### src/rtl/program_loader_pkg.sv
// ---------------------------------------------------------------------------
// loader_pkg
// Shared definitions for the program loader: FSM state encoding and the
// byte/word geometry of the load stream.
// ---------------------------------------------------------------------------
package loader_pkg;

    localparam int BYTES_PER_WORD = 4;

    typedef enum logic [2:0] {
        ST_IDLE  = 3'd0,
        ST_HDR   = 3'd1,
        ST_DATA  = 3'd2,
        ST_CSUM  = 3'd3,
        ST_DONE  = 3'd4,
        ST_ERROR = 3'd5
    } loader_state_t;

endpackage : loader_pkg

### src/rtl/program_loader_if.sv
// ---------------------------------------------------------------------------
// program_loader_if
// Groups the byte-stream handshake and the instruction-memory write port
// that the loader sits between.
//   rx_data/rx_valid/rx_ready : byte stream, accepted when valid && ready
//   imem_wr_en/addr/data      : one-cycle word write into instruction memory
// Modports:
//   slave  - the loader (consumes bytes, produces memory writes)
//   master - the byte source / memory side
// ---------------------------------------------------------------------------
interface program_loader_if #(
    parameter int ADDR_W = 8
);
    logic [7:0]        rx_data;
    logic              rx_valid;
    logic              rx_ready;
    logic              imem_wr_en;
    logic [ADDR_W-1:0] imem_wr_addr;
    logic [31:0]       imem_wr_data;

    modport slave (
        input  rx_data, rx_valid,
        output rx_ready, imem_wr_en, imem_wr_addr, imem_wr_data
    );

    modport master (
        output rx_data, rx_valid,
        input  rx_ready, imem_wr_en, imem_wr_addr, imem_wr_data
    );
endinterface : program_loader_if

### src/rtl/program_loader_byte_assembler.sv
// ---------------------------------------------------------------------------
// byte_assembler
// Collects bytes MSB first into a big-endian 32-bit word. word_valid is
// combinational and high together with the 4th accepted byte, so the
// caller sees the complete word on the same edge that consumes that byte.
// Ports:
//   CLOCK_50, RESET  clock, async active-low reset
//   clear            synchronous clear of byte count and partial word
//   byte_valid       a byte is accepted this cycle
//   byte_data        accepted byte
//   word_valid       4th byte of a word is being accepted
//   word             assembled word (valid with word_valid)
// ---------------------------------------------------------------------------
module byte_assembler
    import loader_pkg::*;
(
    input  logic        CLOCK_50,
    input  logic        RESET,
    input  logic        clear,
    input  logic        byte_valid,
    input  logic [7:0]  byte_data,
    output logic        word_valid,
    output logic [31:0] word
);
    logic [1:0]  byte_cnt;
    logic [23:0] shift_q;

    assign word_valid = byte_valid && (byte_cnt == 2'(BYTES_PER_WORD - 1));
    assign word       = {shift_q, byte_data};

    // NOTE: state registers use non-blocking (<=) so every flop samples
    // pre-edge values; blocking here would create order-dependent races.
    always_ff @(posedge CLOCK_50 or negedge RESET) begin
        if (!RESET) begin
            byte_cnt <= '0;
            shift_q  <= '0;
        end else if (clear) begin
            byte_cnt <= '0;
            shift_q  <= '0;
        end else if (byte_valid) begin
            byte_cnt <= byte_cnt + 2'd1;
            shift_q  <= {shift_q[15:0], byte_data};
        end
    end
endmodule : byte_assembler

### src/rtl/program_loader.sv
// ---------------------------------------------------------------------------
// program_loader
// Responder side of the start_program_loading -> program_loaded handshake.
// Receives a stream: 4-byte length N, N big-endian data words, and (with
// LOADER_CHECKSUM_EN defined) a checksum word equal to the 32-bit
// wraparound sum of the data words. Each data word is written to
// instruction memory with a registered one-cycle strobe.
// Optional feature macro: LOADER_CHECKSUM_EN.
// Ports:
//   CLOCK_50               system clock
//   RESET                  async active-low reset
//   start_program_loading  level request; the load runs while high
//   bus (slave)            byte stream in, instruction-memory write out
//   program_loaded         load complete (level, held while start high)
//   load_error             bad length / checksum (level, held while start high)
//   words_loaded           data words written during this load
// ---------------------------------------------------------------------------
module program_loader
    import loader_pkg::*;
#(
    parameter int ADDR_W    = 8,
    parameter int MAX_WORDS = 256
) (
    input  logic              CLOCK_50,
    input  logic              RESET,
    input  logic              start_program_loading,
    program_loader_if.slave   bus,
    output logic              program_loaded,
    output logic              load_error,
    output logic [ADDR_W:0]   words_loaded
);
    localparam int CW = ADDR_W + 1;

    loader_state_t state, state_next;
    logic          accept;
    logic          asm_clear;
    logic          word_valid;
    logic [31:0]   word;
    logic [CW-1:0] last_idx;     // N-1, index of the final data word
    logic          hdr_bad;
    logic          last_word;
    logic          start_load;   // IDLE -> HDR: fresh load begins
    logic          do_write;

`ifdef LOADER_CHECKSUM_EN
    logic [31:0]   csum_acc;
`endif

    // Stream is only open in the receiving states and while start is held,
    // so a beat coincident with start falling is never accepted.
    assign bus.rx_ready = start_program_loading &&
                          (state == ST_HDR || state == ST_DATA || state == ST_CSUM);
    assign accept       = bus.rx_valid && bus.rx_ready;

    byte_assembler u_asm (
        .CLOCK_50   (CLOCK_50),
        .RESET      (RESET),
        .clear      (asm_clear),
        .byte_valid (accept),
        .byte_data  (bus.rx_data),
        .word_valid (word_valid),
        .word       (word)
    );

    assign hdr_bad    = (word == 32'd0) || (word > 32'(MAX_WORDS));
    assign last_word  = (words_loaded == last_idx);
    assign start_load = (state == ST_IDLE) && start_program_loading;
    assign do_write   = (state == ST_DATA) && word_valid;

    // Partial words never survive a state change.
    assign asm_clear  = (state_next != state);

    // NOTE: every signal assigned in always_comb gets a default first so no
    // path leaves it unassigned; an unassigned path infers a latch.
    always_comb begin
        state_next = state;
        unique case (state)
            ST_IDLE: begin
                if (start_program_loading) state_next = ST_HDR;
            end
            ST_HDR: begin
                if (!start_program_loading) state_next = ST_IDLE;
                else if (word_valid)        state_next = hdr_bad ? ST_ERROR : ST_DATA;
            end
            ST_DATA: begin
                if (!start_program_loading) state_next = ST_IDLE;
                else if (word_valid && last_word) begin
`ifdef LOADER_CHECKSUM_EN
                    state_next = ST_CSUM;
`else
                    state_next = ST_DONE;
`endif
                end
            end
`ifdef LOADER_CHECKSUM_EN
            ST_CSUM: begin
                if (!start_program_loading) state_next = ST_IDLE;
                else if (word_valid)        state_next = (word == csum_acc) ? ST_DONE : ST_ERROR;
            end
`endif
            ST_DONE, ST_ERROR: begin
                if (!start_program_loading) state_next = ST_IDLE;
            end
            default: state_next = ST_IDLE;
        endcase
    end

    always_ff @(posedge CLOCK_50 or negedge RESET) begin
        if (!RESET) begin
            state <= ST_IDLE;
        end else begin
            state <= state_next;
        end
    end

    // Word index doubles as words_loaded; cleared when a new load starts.
    always_ff @(posedge CLOCK_50 or negedge RESET) begin
        if (!RESET) begin
            words_loaded <= '0;
            last_idx     <= '0;
        end else begin
            if (start_load)     words_loaded <= '0;
            else if (do_write)  words_loaded <= words_loaded + CW'(1);
            if (state == ST_HDR && word_valid && !hdr_bad)
                last_idx <= CW'(word - 32'd1);
        end
    end

`ifdef LOADER_CHECKSUM_EN
    always_ff @(posedge CLOCK_50 or negedge RESET) begin
        if (!RESET) begin
            csum_acc <= '0;
        end else if (start_load) begin
            csum_acc <= '0;
        end else if (do_write) begin
            csum_acc <= csum_acc + word;
        end
    end
`endif

    // Registered outputs: the write strobe follows the completing byte by
    // one cycle, and status levels drop on the same edge the FSM leaves
    // DONE/ERROR so the two flags can never overlap.
    always_ff @(posedge CLOCK_50 or negedge RESET) begin
        if (!RESET) begin
            bus.imem_wr_en   <= 1'b0;
            bus.imem_wr_addr <= '0;
            bus.imem_wr_data <= '0;
            program_loaded   <= 1'b0;
            load_error       <= 1'b0;
        end else begin
            bus.imem_wr_en <= do_write;
            if (do_write) begin
                bus.imem_wr_addr <= words_loaded[ADDR_W-1:0];
                bus.imem_wr_data <= word;
            end
            program_loaded <= (state == ST_DONE)  && start_program_loading;
            load_error     <= (state == ST_ERROR) && start_program_loading;
        end
    end
endmodule : program_loader

### src/flat_wrapper.sv
// flat-port wrapper written by rule: the top's interface ports become plain ports
module program_loader_flat import loader_pkg::*;
#(
    parameter int ADDR_W    = 8,
    parameter int MAX_WORDS = 256
)
  (CLOCK_50, RESET, start_program_loading, program_loaded, load_error, words_loaded, bus_rx_data, bus_rx_valid, bus_rx_ready, bus_imem_wr_en, bus_imem_wr_addr, bus_imem_wr_data);
  program_loader_if #(.ADDR_W(ADDR_W)) bus_i ();
  input  logic CLOCK_50;
  input  logic RESET;
  input  logic start_program_loading;
  output logic program_loaded;
  output logic load_error;
  output logic [ADDR_W:0] words_loaded;
  input wire logic [$bits(bus_i.rx_data)-1:0] bus_rx_data;
  input wire logic [$bits(bus_i.rx_valid)-1:0] bus_rx_valid;
  output wire logic [$bits(bus_i.rx_ready)-1:0] bus_rx_ready;
  output wire logic [$bits(bus_i.imem_wr_en)-1:0] bus_imem_wr_en;
  output wire logic [$bits(bus_i.imem_wr_addr)-1:0] bus_imem_wr_addr;
  output wire logic [$bits(bus_i.imem_wr_data)-1:0] bus_imem_wr_data;
  assign bus_i.rx_data = bus_rx_data;
  assign bus_i.rx_valid = bus_rx_valid;
  assign bus_rx_ready = bus_i.rx_ready;
  assign bus_imem_wr_en = bus_i.imem_wr_en;
  assign bus_imem_wr_addr = bus_i.imem_wr_addr;
  assign bus_imem_wr_data = bus_i.imem_wr_data;
  program_loader #(.ADDR_W(ADDR_W), .MAX_WORDS(MAX_WORDS)) u_core (.CLOCK_50(CLOCK_50), .RESET(RESET), .start_program_loading(start_program_loading), .bus(bus_i), .program_loaded(program_loaded), .load_error(load_error), .words_loaded(words_loaded));
endmodule
### config.mk
export PLATFORM = ihp-sg13g2
export DESIGN_NAME = program_loader_flat
export DESIGN_NICKNAME = d
export VERILOG_FILES = /design/src/rtl/program_loader_pkg.sv /design/src/rtl/program_loader_if.sv /design/src/rtl/program_loader_byte_assembler.sv /design/src/rtl/program_loader.sv /design/src/flat_wrapper.sv
export SDC_FILE = /design/constraint.sdc
export NUM_CORES = 1
export LEC_CHECK = 0
export BUFFER_PORTS_ARGS = -buffer_cell sg13g2_buf_2
export CAP_MARGIN = 10
export CORE_UTILIZATION = 45
export CTS_CLUSTER_DIAMETER = 60
export DETAILED_ROUTE_END_ITERATION = 10
export PLACE_DENSITY = 0.7
export SYNTH_ARGS = -nofsm -noshare
export SYNTH_HDL_FRONTEND = slang
export SYNTH_SLANG_ARGS = --single-unit
### constraint.sdc
create_clock -name CLOCK_50 -period 1.04 [get_ports CLOCK_50]
set_input_delay 0.208 -clock CLOCK_50 [delete_from_list [all_inputs] [get_ports CLOCK_50]]
set_output_delay 0.208 -clock CLOCK_50 [all_outputs]
set_load 0.03 [all_outputs]
==> results.md, run 1 <==
* Crit Path Max Fanout at 2
* CP max stage delay at 190 ps
* Gate Count Post-Synth at 310
* Multi-input combinational cell area at 2700 sq um
* Setup ws final at -251 ps
* Root buffer cell: buf_4
* Post-route ant nets at 0
* Yosys cell types at 32
* Sequential cell area at about 4400 sq um
* Initial antenna violation count at 0
* All-Layer GR Usage at 7.21%
* Syn_area_per_cell at 23.5 sq um
* Maximum clock insertion buffer count at 2
* Vias per cell at 5.40
* CP Class: register to register
* Synthesized area at 7290 sq um
* Nets at 536
* Cell count along the critical path at 7
* Max-slew violation total from the final report at 0
* Run status: complete, but fails checks
* CP Launch Type: register
* CTS tree: done
* Hpwl dp at 10300 um
* Fin Hold WS at 124 ps
* Slowest library cell on the worst path: dfrbpq_2
* Fin crit period at about 1300 ps
* Post-synthesis sequential area ratio at between 60% and 70%
* # Taps at 0
* Power per cell area at 730 nW/um^2
* Core ar. at 15800 sq um
* # DRC at 0
* Area delta synth->final at 36.3%
* Worst Tran Pin Value at between 200 and 300 ps
* GPL Wtd Cong at ~0.50
* Ant diodes at 0
* DIE WIDTH at ~160 um
* Synthesis Warnings at 1
* Reg2Reg Depth at 7
* Max_slew headroom at about 90%
* Critical Path RT at 1270 ps
* Most common cell after layout, fill and taps aside: buf_1
* DRT iter0 DRCs at between 150 and 200
* Most frequent cells in the layout: 100 x buf_1, 80 x buf_2, 70 x dfrbpq_1, 66 x mux2_1, 37 x buf_8
* Unrepaired setup endpoints after global routing: true
* CTS Buf Count at 17
* Max-fanout violation count at 1
* Ys flop type: dfrbpq_1
* Crit path DAT at 1520 ps
* Vias in the first global route at between 3000 and 4000
* Synth area leader: dfrbpq_1
* Detailed-route via count at ~2900
* Share of cells above drive strength 1 at about a third
* Sink Count at 90
* Setup violators final at 88
* Fin. Hold Viols at 0
* Seq cells post-synth at 90
* Top cells by area, synth: dfrbpq_1 60%, mux2_1 16%, and2_1 3.2%
* Buffers & Inverters on Critical Path at 2
* Static leakage at 0.450 uW
* Synth top area share at roughly three fifths
* Max_cap viols at 0
* Cells along the critical path: nor4_2, nand4_1, buf_2, nor4_2, buf_2, nand3_1, and3_1
* Fmax at 775 MHz
* Clock slew seen by the registers of the worst setup and hold paths at 40 ps
* Fin crit share at 124%
* IO Count at 65
* Clock skew at 5.59 ps
* VDD IR max at about 12 mV
* Syn_nets at 322
* Failing checks: fanout limit, setup timing
* GRT overflow at 0
* Worst skew pair latency at 340 ps
* Type of the worst min-delay path: input port to asynchronous set/reset pin
* IO Port Bufs at 64
* Max H-tree Level at 4
* Pin count of the biggest net entering global routing at 17
* Die area at 26300 sq um
* First-pass GRT wire length at around 21000 um
* Fillers at 752
* Routed WL at 13800 um
* CP Capture Type: register
* Die height at 162 um
* WL per Instance at 25.6 um
* TNS Setup at -9990 ps
* Drt first pass iters at 4
* Initial Utilization at 46.1%
* Cell Rows at 33
* Crit-path leading delay family: simple AND/OR/NAND/NOR gates
timing repair:
item / 4_1_cts / 5_1_grt
pin swaps: 26 / 22
endpoints found under the setup margin: 80 / 92
setup buffers: 15 / 12
gates resized for setup: 33 / 25
hold buffers: 0 / 0
kinds of logic after synthesis:
logic type	share of synthesized area, %
AND/OR/NAND/NOR	13.3
flip-flops	60.5
multiplexers	17.0
XOR/XNOR	4.78
buffers and inverters	2.84
AO/OA/AOI/OAI	1.64
synthesized netlist by cell type, types with 4 or more instances:
cell type	n
nor3_1	5
xnor2_1	14
and2_1	26
o21ai_1	10
nand3_1	8
and3_1	4
dfrbpq_1	90
nor4_1	4
nor2_1	15
nand2_1	8
inv_1	5
nand2b_1	4
nor4_2	5
buf_2	6
mux2_1	66
nand4_1	5
xor2_1	10
final cells by class:
cell class                      instances  share of cell area [%]
Multi-Input combinational cell        202                    27.2
Clock inverter                          6                   0.329
Inverter                                6                   0.457
Timing Repair Buffer                  207                    22.7
Clock buffer                           26                    4.60
Sequential cell                        90                    44.8
metrics by stage:
stage	util [%]	power [uW]	instance area (sq um)	std cells	worst slack, ps
floorplan	-	4900	7350	310	-86.1
global placement	56.2	5080	8890	483	-218
detailed placement	56.2	5090	8890	483	-275
CTS	61.6	7270	9740	529	-291
global route	62.8	7450	9930	537	-375
finish	62.8	7250	9930	537	-251
power by group:
part / switching [uW] / internal [uW]
sequential: 11.1 / 4710
combinational: 174 / 184
clock: 895 / 1270
state kept, by name, indices dropped and copies added (netlist names):
signal / cells
u_core.bus.imem_wr_addr: 8
u_core.bus.imem_wr_data: 32
u_core.bus.imem_wr_en: 1
u_core.last_idx: 9
u_core.load_error: 1
u_core.program_loaded: 1
u_core.state: 3
u_core.u_asm.byte_cnt: 2
u_core.u_asm.shift_q: 24
u_core.words_loaded: 9
metal layers:
layer | share of wire, % | global-route usage, % | routed length [um]
Metal5 | 0 | 0 | 0
Metal2 | 54 | 17.7 | 7420
Metal4 | 0.84 | 0.0345 | 116
Metal3 | 45 | 11.8 | 6220
final timing paths:
path	startpoint	to	slack, ps
worst max-delay path	u_core.u_asm.shift_q[1]	u_core.state[0]	-250
min in group CLOCK_50	bus_rx_data[7]	u_core.bus.imem_wr_data[7]	200
worst min-delay path	RESET	u_core.last_idx[8]	120
worst min register to register	u_core.bus.imem_wr_addr[7]	u_core.bus.imem_wr_addr[7]	290
max in group asynchronous	RESET	u_core.u_asm.shift_q[10]	600
worst max register to register	u_core.u_asm.shift_q[1]	u_core.state[0]	-250
Note: power is estimated with default switching activity, not from simulation.
==> run 2, diff against run 1 <==
- SKIP_LAST_GASP: not set -> 1
==> run 2 against run 1 <==
The run still ends with fanout limit, setup timing unresolved. Routed wire length about the same. Die area is the same. Sequential share of layout area barely moved. Clock skew about the same. Via count grew 0.28%. Combinational power is essentially flat. Non-clock buffer count increased by 1. Final area is essentially flat. Register-to-register slack is essentially flat. Largest power group unchanged.
==> results.md, run 2 (synthesized netlist as in run 1, its figures left out) <==
* Failing checks: fanout limit, setup timing
* Type of the worst min-delay path: input port to asynchronous set/reset pin
* CTS Buf Count at 17
* Most flops, register: u_core.bus.imem_wr_data
* IO Port Bufs at 64
* Placement-stage cell area at a little under 9000 sq um
* Post-Route Utilization at a little over three fifths
* Largest regs: u_core.bus.imem_wr_data (32), u_core.u_asm.shift_q (24)
* Ant diodes at 0
* Max_slew headroom at 90.0%
* Sink Count at 90
* TNS Setup at -10820 ps
* Crit Path Max Fanout at 2
* DIE WIDTH at 162 um
* Most frequent cells in the layout: 102 x buf_1, 80 x buf_2, 70 x dfrbpq_1, 66 x mux2_1, 36 x buf_8
* Max-slew violation total from the final report at 0
* Initial antenna violation count at 0
* Initial Utilization at 46.1%
* CP Capture Type: register
* Worst Tran Pin Value at 252 ps
* Fin crit period at 1290 ps
* Worst skew pair latency at 340 ps
* VDD IR max at 11.8 mV
* Clock skew at 5.78 ps
* Detailed-route via count at 2907
* Fillers at 754
* Post-route ant nets at 0
* Most common cell after layout, fill and taps aside: buf_1
* Vias in the first global route at between 3000 and 4000
* CTS tree: done
* Number of hold buffers added after CTS at 0
* Setup ws final at -249 ps
* Drt first pass iters at 4
* Routed WL at 13800 um
* Crit-path leading delay family: simple AND/OR/NAND/NOR gates
* Fin crit share at 124%
* # DRC at 0
* Run status: complete, but fails checks
* DRT iter0 DRCs at approximately 160
* Core ar. at 15800 sq um
* Area delta synth->final at 36.1%
* # Taps at 0
* Power per cell area at ~730 nW/um^2
* Max H-tree Level at 4
* Critical Path RT at 1270 ps
* GPL Wtd Cong at about 0.5
* Clock slew seen by the registers of the worst setup and hold paths at 40 ps
* Max_cap viols at 0
* All-Layer GR Usage at a little over 7%
* Cell Rows at 33
* GRT overflow at 0
* Slowest library cell on the worst path: dfrbpq_2
* Pin count of the biggest net entering global routing at 17
* Max-fanout violation count at 1
* WL per Instance at 25.6 um
* Static leakage at between 0.4 and 0.5 uW
* Final Total Pwr at 7240 uW
* Fin. Hold Viols at 0
* Max reg flops at 32
* CP Launch Type: register
* Share of cells above drive strength 1 at 31.6%
* Hpwl dp at 10300 um
* Crit path DAT at between 1500 and 2000 ps
* CP Class: register to register
* Vias per cell at 5.40
* Multi-input combinational cell area at 2700 sq um
* Maximum clock insertion buffer count at 2
* Die area at 26300 sq um
* Unrepaired setup endpoints after global routing: true
* Pre-CTS setup slack at -275 ps
* Nets at between 500 and 600
* Setup violators final at 88
* Root buffer cell: buf_4
* Buffers & Inverters on Critical Path at 2
* IO Count at 65
* First-pass GRT wire length at 21200 um
* Fmax at between 700 and 800 MHz
* Cells along the critical path: nor4_2, nand4_1, buf_2, nor4_2, buf_2, nand3_1, and3_1
* Die height at approximately 160 um
* Sequential cell area at 4450 sq um
* CP max stage delay at 190 ps
* Final instance area at between 9000 and 10000 sq um
## run 2: cell types whose count changed in the layout (fill, tap and decap cells not counted), sizes merged
cell,previous run,this run
buf,233,234
## run 2: metrics by stage
stage / hold WS, ps / cells
2_1_floorplan: 263 / 310
3_3_place_gp: 276 / 483
3_5_place_dp: 276 / 483
4_1_cts: 118 / 529
5_1_grt: 107 / 538
6_report: 127 / 538
## run 2: path summary, 6_finish.rpt
kind,start,end,slack (ps),depth (start not counted)
hold / removal,RESET,u_core.last_idx[8],130,1
hold reg to reg,u_core.bus.imem_wr_addr[7],u_core.bus.imem_wr_addr[7],290,2
setup reg to reg,u_core.u_asm.shift_q[1],u_core.state[0],-250,7
min in group CLOCK_50,bus_rx_data[7],u_core.bus.imem_wr_data[7],200,3
setup / recovery,u_core.u_asm.shift_q[1],u_core.state[0],-250,7
max in group asynchronous,RESET,u_core.u_asm.shift_q[10],600,3
## run 2: layer usage
| metal | global-route usage [%] | routed length (um) | up-vias | part of all wire, % |
|---|---|---|---|---|
| Metal1 | - | - | 1603 | - |
| Metal2 | 17.7 | 7450 | 1285 | 54 |
| Metal3 | 11.8 | 6220 | 19 | 45 |
| Metal4 | 0.0345 | 95 | 0 | 0.69 |
| Metal5 | 0 | 0 | - | 0 |
## run 2: timing repair
action                                  4_1_cts  5_1_grt
pin swaps                                    23       19
gates resized for setup                      31       26
setup buffers                                15       13
endpoints found under the setup margin       80       92
## run 2: power breakdown
group | switching [uW] | total [uW] | internal [uW]
Sequential | 11.2 | 4720 | 4710
Clock | 892 | 2170 | 1270
Combinational | 174 | 359 | 184
## run 2: cell type report
cell class | count | share of cell area [%]
Sequential cell | 90 | 44.8
Timing Repair Buffer | 208 | 22.6
Clock inverter | 6 | 0.329
Multi-Input combinational cell | 202 | 27.2
Clock buffer | 26 | 4.61
Inverter | 6 | 0.457
## run 2: worst reg2reg max path, stage delays in order, from the launching register on
cell	delay, ps
dfrbpq_2	190
nor4_2	150
nand4_1	180
buf_2	120
nor4_2	190
buf_2	130
nand3_1	100
and3_1	110
==> run 3, diff against run 2 <==
- SETUP_SLACK_MARGIN: not set -> 0.02
==> run 3 against run 2 <==
The run still ends with fanout limit, setup timing unresolved. Sequential cell count is the same. Non-clock buffer count unchanged. Critical endpoint unchanged. Clock skew is essentially flat. Combinational power about the same. Final cell count unchanged. Clock power barely moved. Sequential share of layout area decreased by 0.28 points.
==> results.md, run 3 (synthesized netlist as in run 1, its figures left out) <==
* Final instance area at 9990 sq um
* CP max stage delay at roughly 190 ps
* Most common cell after layout, fill and taps aside: buf_1
* Crit-path leading delay family: simple AND/OR/NAND/NOR gates
* Ant diodes at 0
* GRT overflow at 0
* Crit Path Max Fanout at 2
* WL per Instance at 26.0 um
* Fin crit share at 124%
* VDD IR max at 11.9 mV
* Root buffer cell: buf_4
* Worst skew pair latency at 340 ps
* Post-route ant nets at 0
* Cells along the critical path: nor4_2, nand4_1, buf_2, nor4_2, buf_2, nand3_1, and3_1
* Hpwl dp at 10300 um
* Run status: complete, but fails checks
* IO Port Bufs at 64
* Metal4 usage at 0.0345%
* Fin. Hold Viols at 0
* # Taps at 0
* Slowest library cell on the worst path: dfrbpq_2
* Clock slew seen by the registers of the worst setup and hold paths at 40 ps
* Post-route insts no fill at 538
* Failing checks: fanout limit, setup timing
* Core ar. at approximately 16000 sq um
* Worst Tran Pin Value at 248 ps
* Nets at 537
* IO Count at 65
* Type of the worst min-delay path: input port to asynchronous set/reset pin
* Buffers & Inverters on Critical Path at 2
* TNS Setup at -14260 ps
* Pin count of the biggest net entering global routing at 17
* Max reg flops at 32
* Placement-stage cell area at 8890 sq um
* CTS tree: done
* Unrepaired setup endpoints after global routing: true
* Most flops, register: u_core.bus.imem_wr_data
* Setup violators final at 89
* Sink Count at 90
* Vias per cell at 5.47
* CP Capture Type: register
* CP Launch Type: register
* All-Layer GR Usage at 7.24%
* Critical Path RT at 1270 ps
* Max-slew violation total from the final report at 0
* CTS Buf Count at 17
* Share of cells above drive strength 1 at a little under a third
* Fmax at 776 MHz
* First-pass GRT wire length at 21200 um
* Worst r2r src: u_core.u_asm.shift_q[1]
* Clock skew at 5.82 ps
* Max-fanout violation count at 1
* Power per cell area at 726 nW/um^2
* Maximum clock insertion buffer count at 2
* Placed insts at 483
* Most frequent cells in the layout: 100 x buf_1, 76 x buf_2, 70 x dfrbpq_1, 66 x mux2_1, 39 x buf_8
* GPL Wtd Cong at 0.500
* Detailed-route via count at 2941
* Crit path DAT at 1510 ps
* Vias in the first global route at between 3000 and 4000
* Max_cap viols at 0
* Largest regs: u_core.bus.imem_wr_data (32), u_core.u_asm.shift_q (24)
* Global Route Metal3 Usage at between 10% and 20%
* Die area at 26300 sq um
* Max H-tree Level at 4
* Static leakage at 0.447 uW
* Metal2 GRT Util at 17.9%
* Worst setup path start: u_core.u_asm.shift_q[1]
* DIE WIDTH at 162 um
* DRT iter0 DRCs at 206
* Max_slew headroom at about nine tenths
* Cell Rows at 33
* Fillers at around 750
* Drt first pass iters at 4
* Setup ws final at -249 ps
* Fin crit period at approximately 1300 ps
* # DRC at 0
* Initial antenna violation count at 0
* Routed WL at 14000 um
* Die height at 162 um
* Busiest layer in global routing: Metal2
* Initial Utilization at 46.1%
* CP Class: register to register
* Area delta synth->final at 37.0%
-- run 3: cell count changes in the layout (fill, tap and decap cells not counted) --
cell / change
buf_1: -2
buf_4: +3
buf_2: -4
buf_8: +3
-- run 3: repair_timing --
item,in CTS,in global routing
hold buffers,0,0
setup buffers,17,10
setup endpoints to repair,82,94
resized for setup,39,27
hold endpoints to repair,0,0
pin swaps,23,20
-- run 3: layout make-up --
type / instances / area (sq um) / share of cell area (%)
Multi-Input combinational cell: 202 / 2700 / 27.0
Timing Repair Buffer: 208 / 2310 / 23.1
Clock buffer: 26 / 457 / 4.58
Clock inverter: 6 / 32.7 / 0.327
Inverter: 6 / 45.4 / 0.454
Sequential cell: 90 / 4450 / 44.5
-- run 3: path summary, 6_finish.rpt --
kind                                         endpoint  slack [ps]  cells past startpoint
max in group asynchronous    u_core.u_asm.shift_q[10]         600                      3
setup reg to reg                      u_core.state[0]        -250                      7
setup / recovery                      u_core.state[0]        -250                      7
hold reg to reg            u_core.bus.imem_wr_addr[7]         290                      2
min in group CLOCK_50      u_core.bus.imem_wr_data[7]         200                      3
hold / removal                     u_core.last_idx[8]         120                      1
-- run 3: report_power, final --
part | switching, uW | internal (uW)
sequential | 11.1 | 4710
combinational | 175 | 185
clock | 895 | 1270
-- run 3: through the flow --
step | total power, uW | hold WS [ps] | util (%) | setup WS, ps
floorplan | 4900 | 263 | - | -86.1
finish | 7250 | 123 | 63.2 | -249
global route | 7450 | 107 | 63.2 | -375
global placement | 5080 | 276 | 56.2 | -218
CTS | 7270 | 118 | 62.1 | -291
detailed placement | 5090 | 276 | 56.2 | -275
-- run 3: worst reg2reg max path, stage by stage, from the launching register on --
cell	delay, ps
dfrbpq_2	190
nor4_2	150
nand4_1	180
buf_2	120
nor4_2	190
buf_2	130
nand3_1	100
and3_1	110
-- run 3: metal layers --
layer / wire length [um] / part of all wire, %
Metal5: 0 / 0
Metal4: 199 / 1.4
Metal3: 6270 / 45
Metal2: 7520 / 54
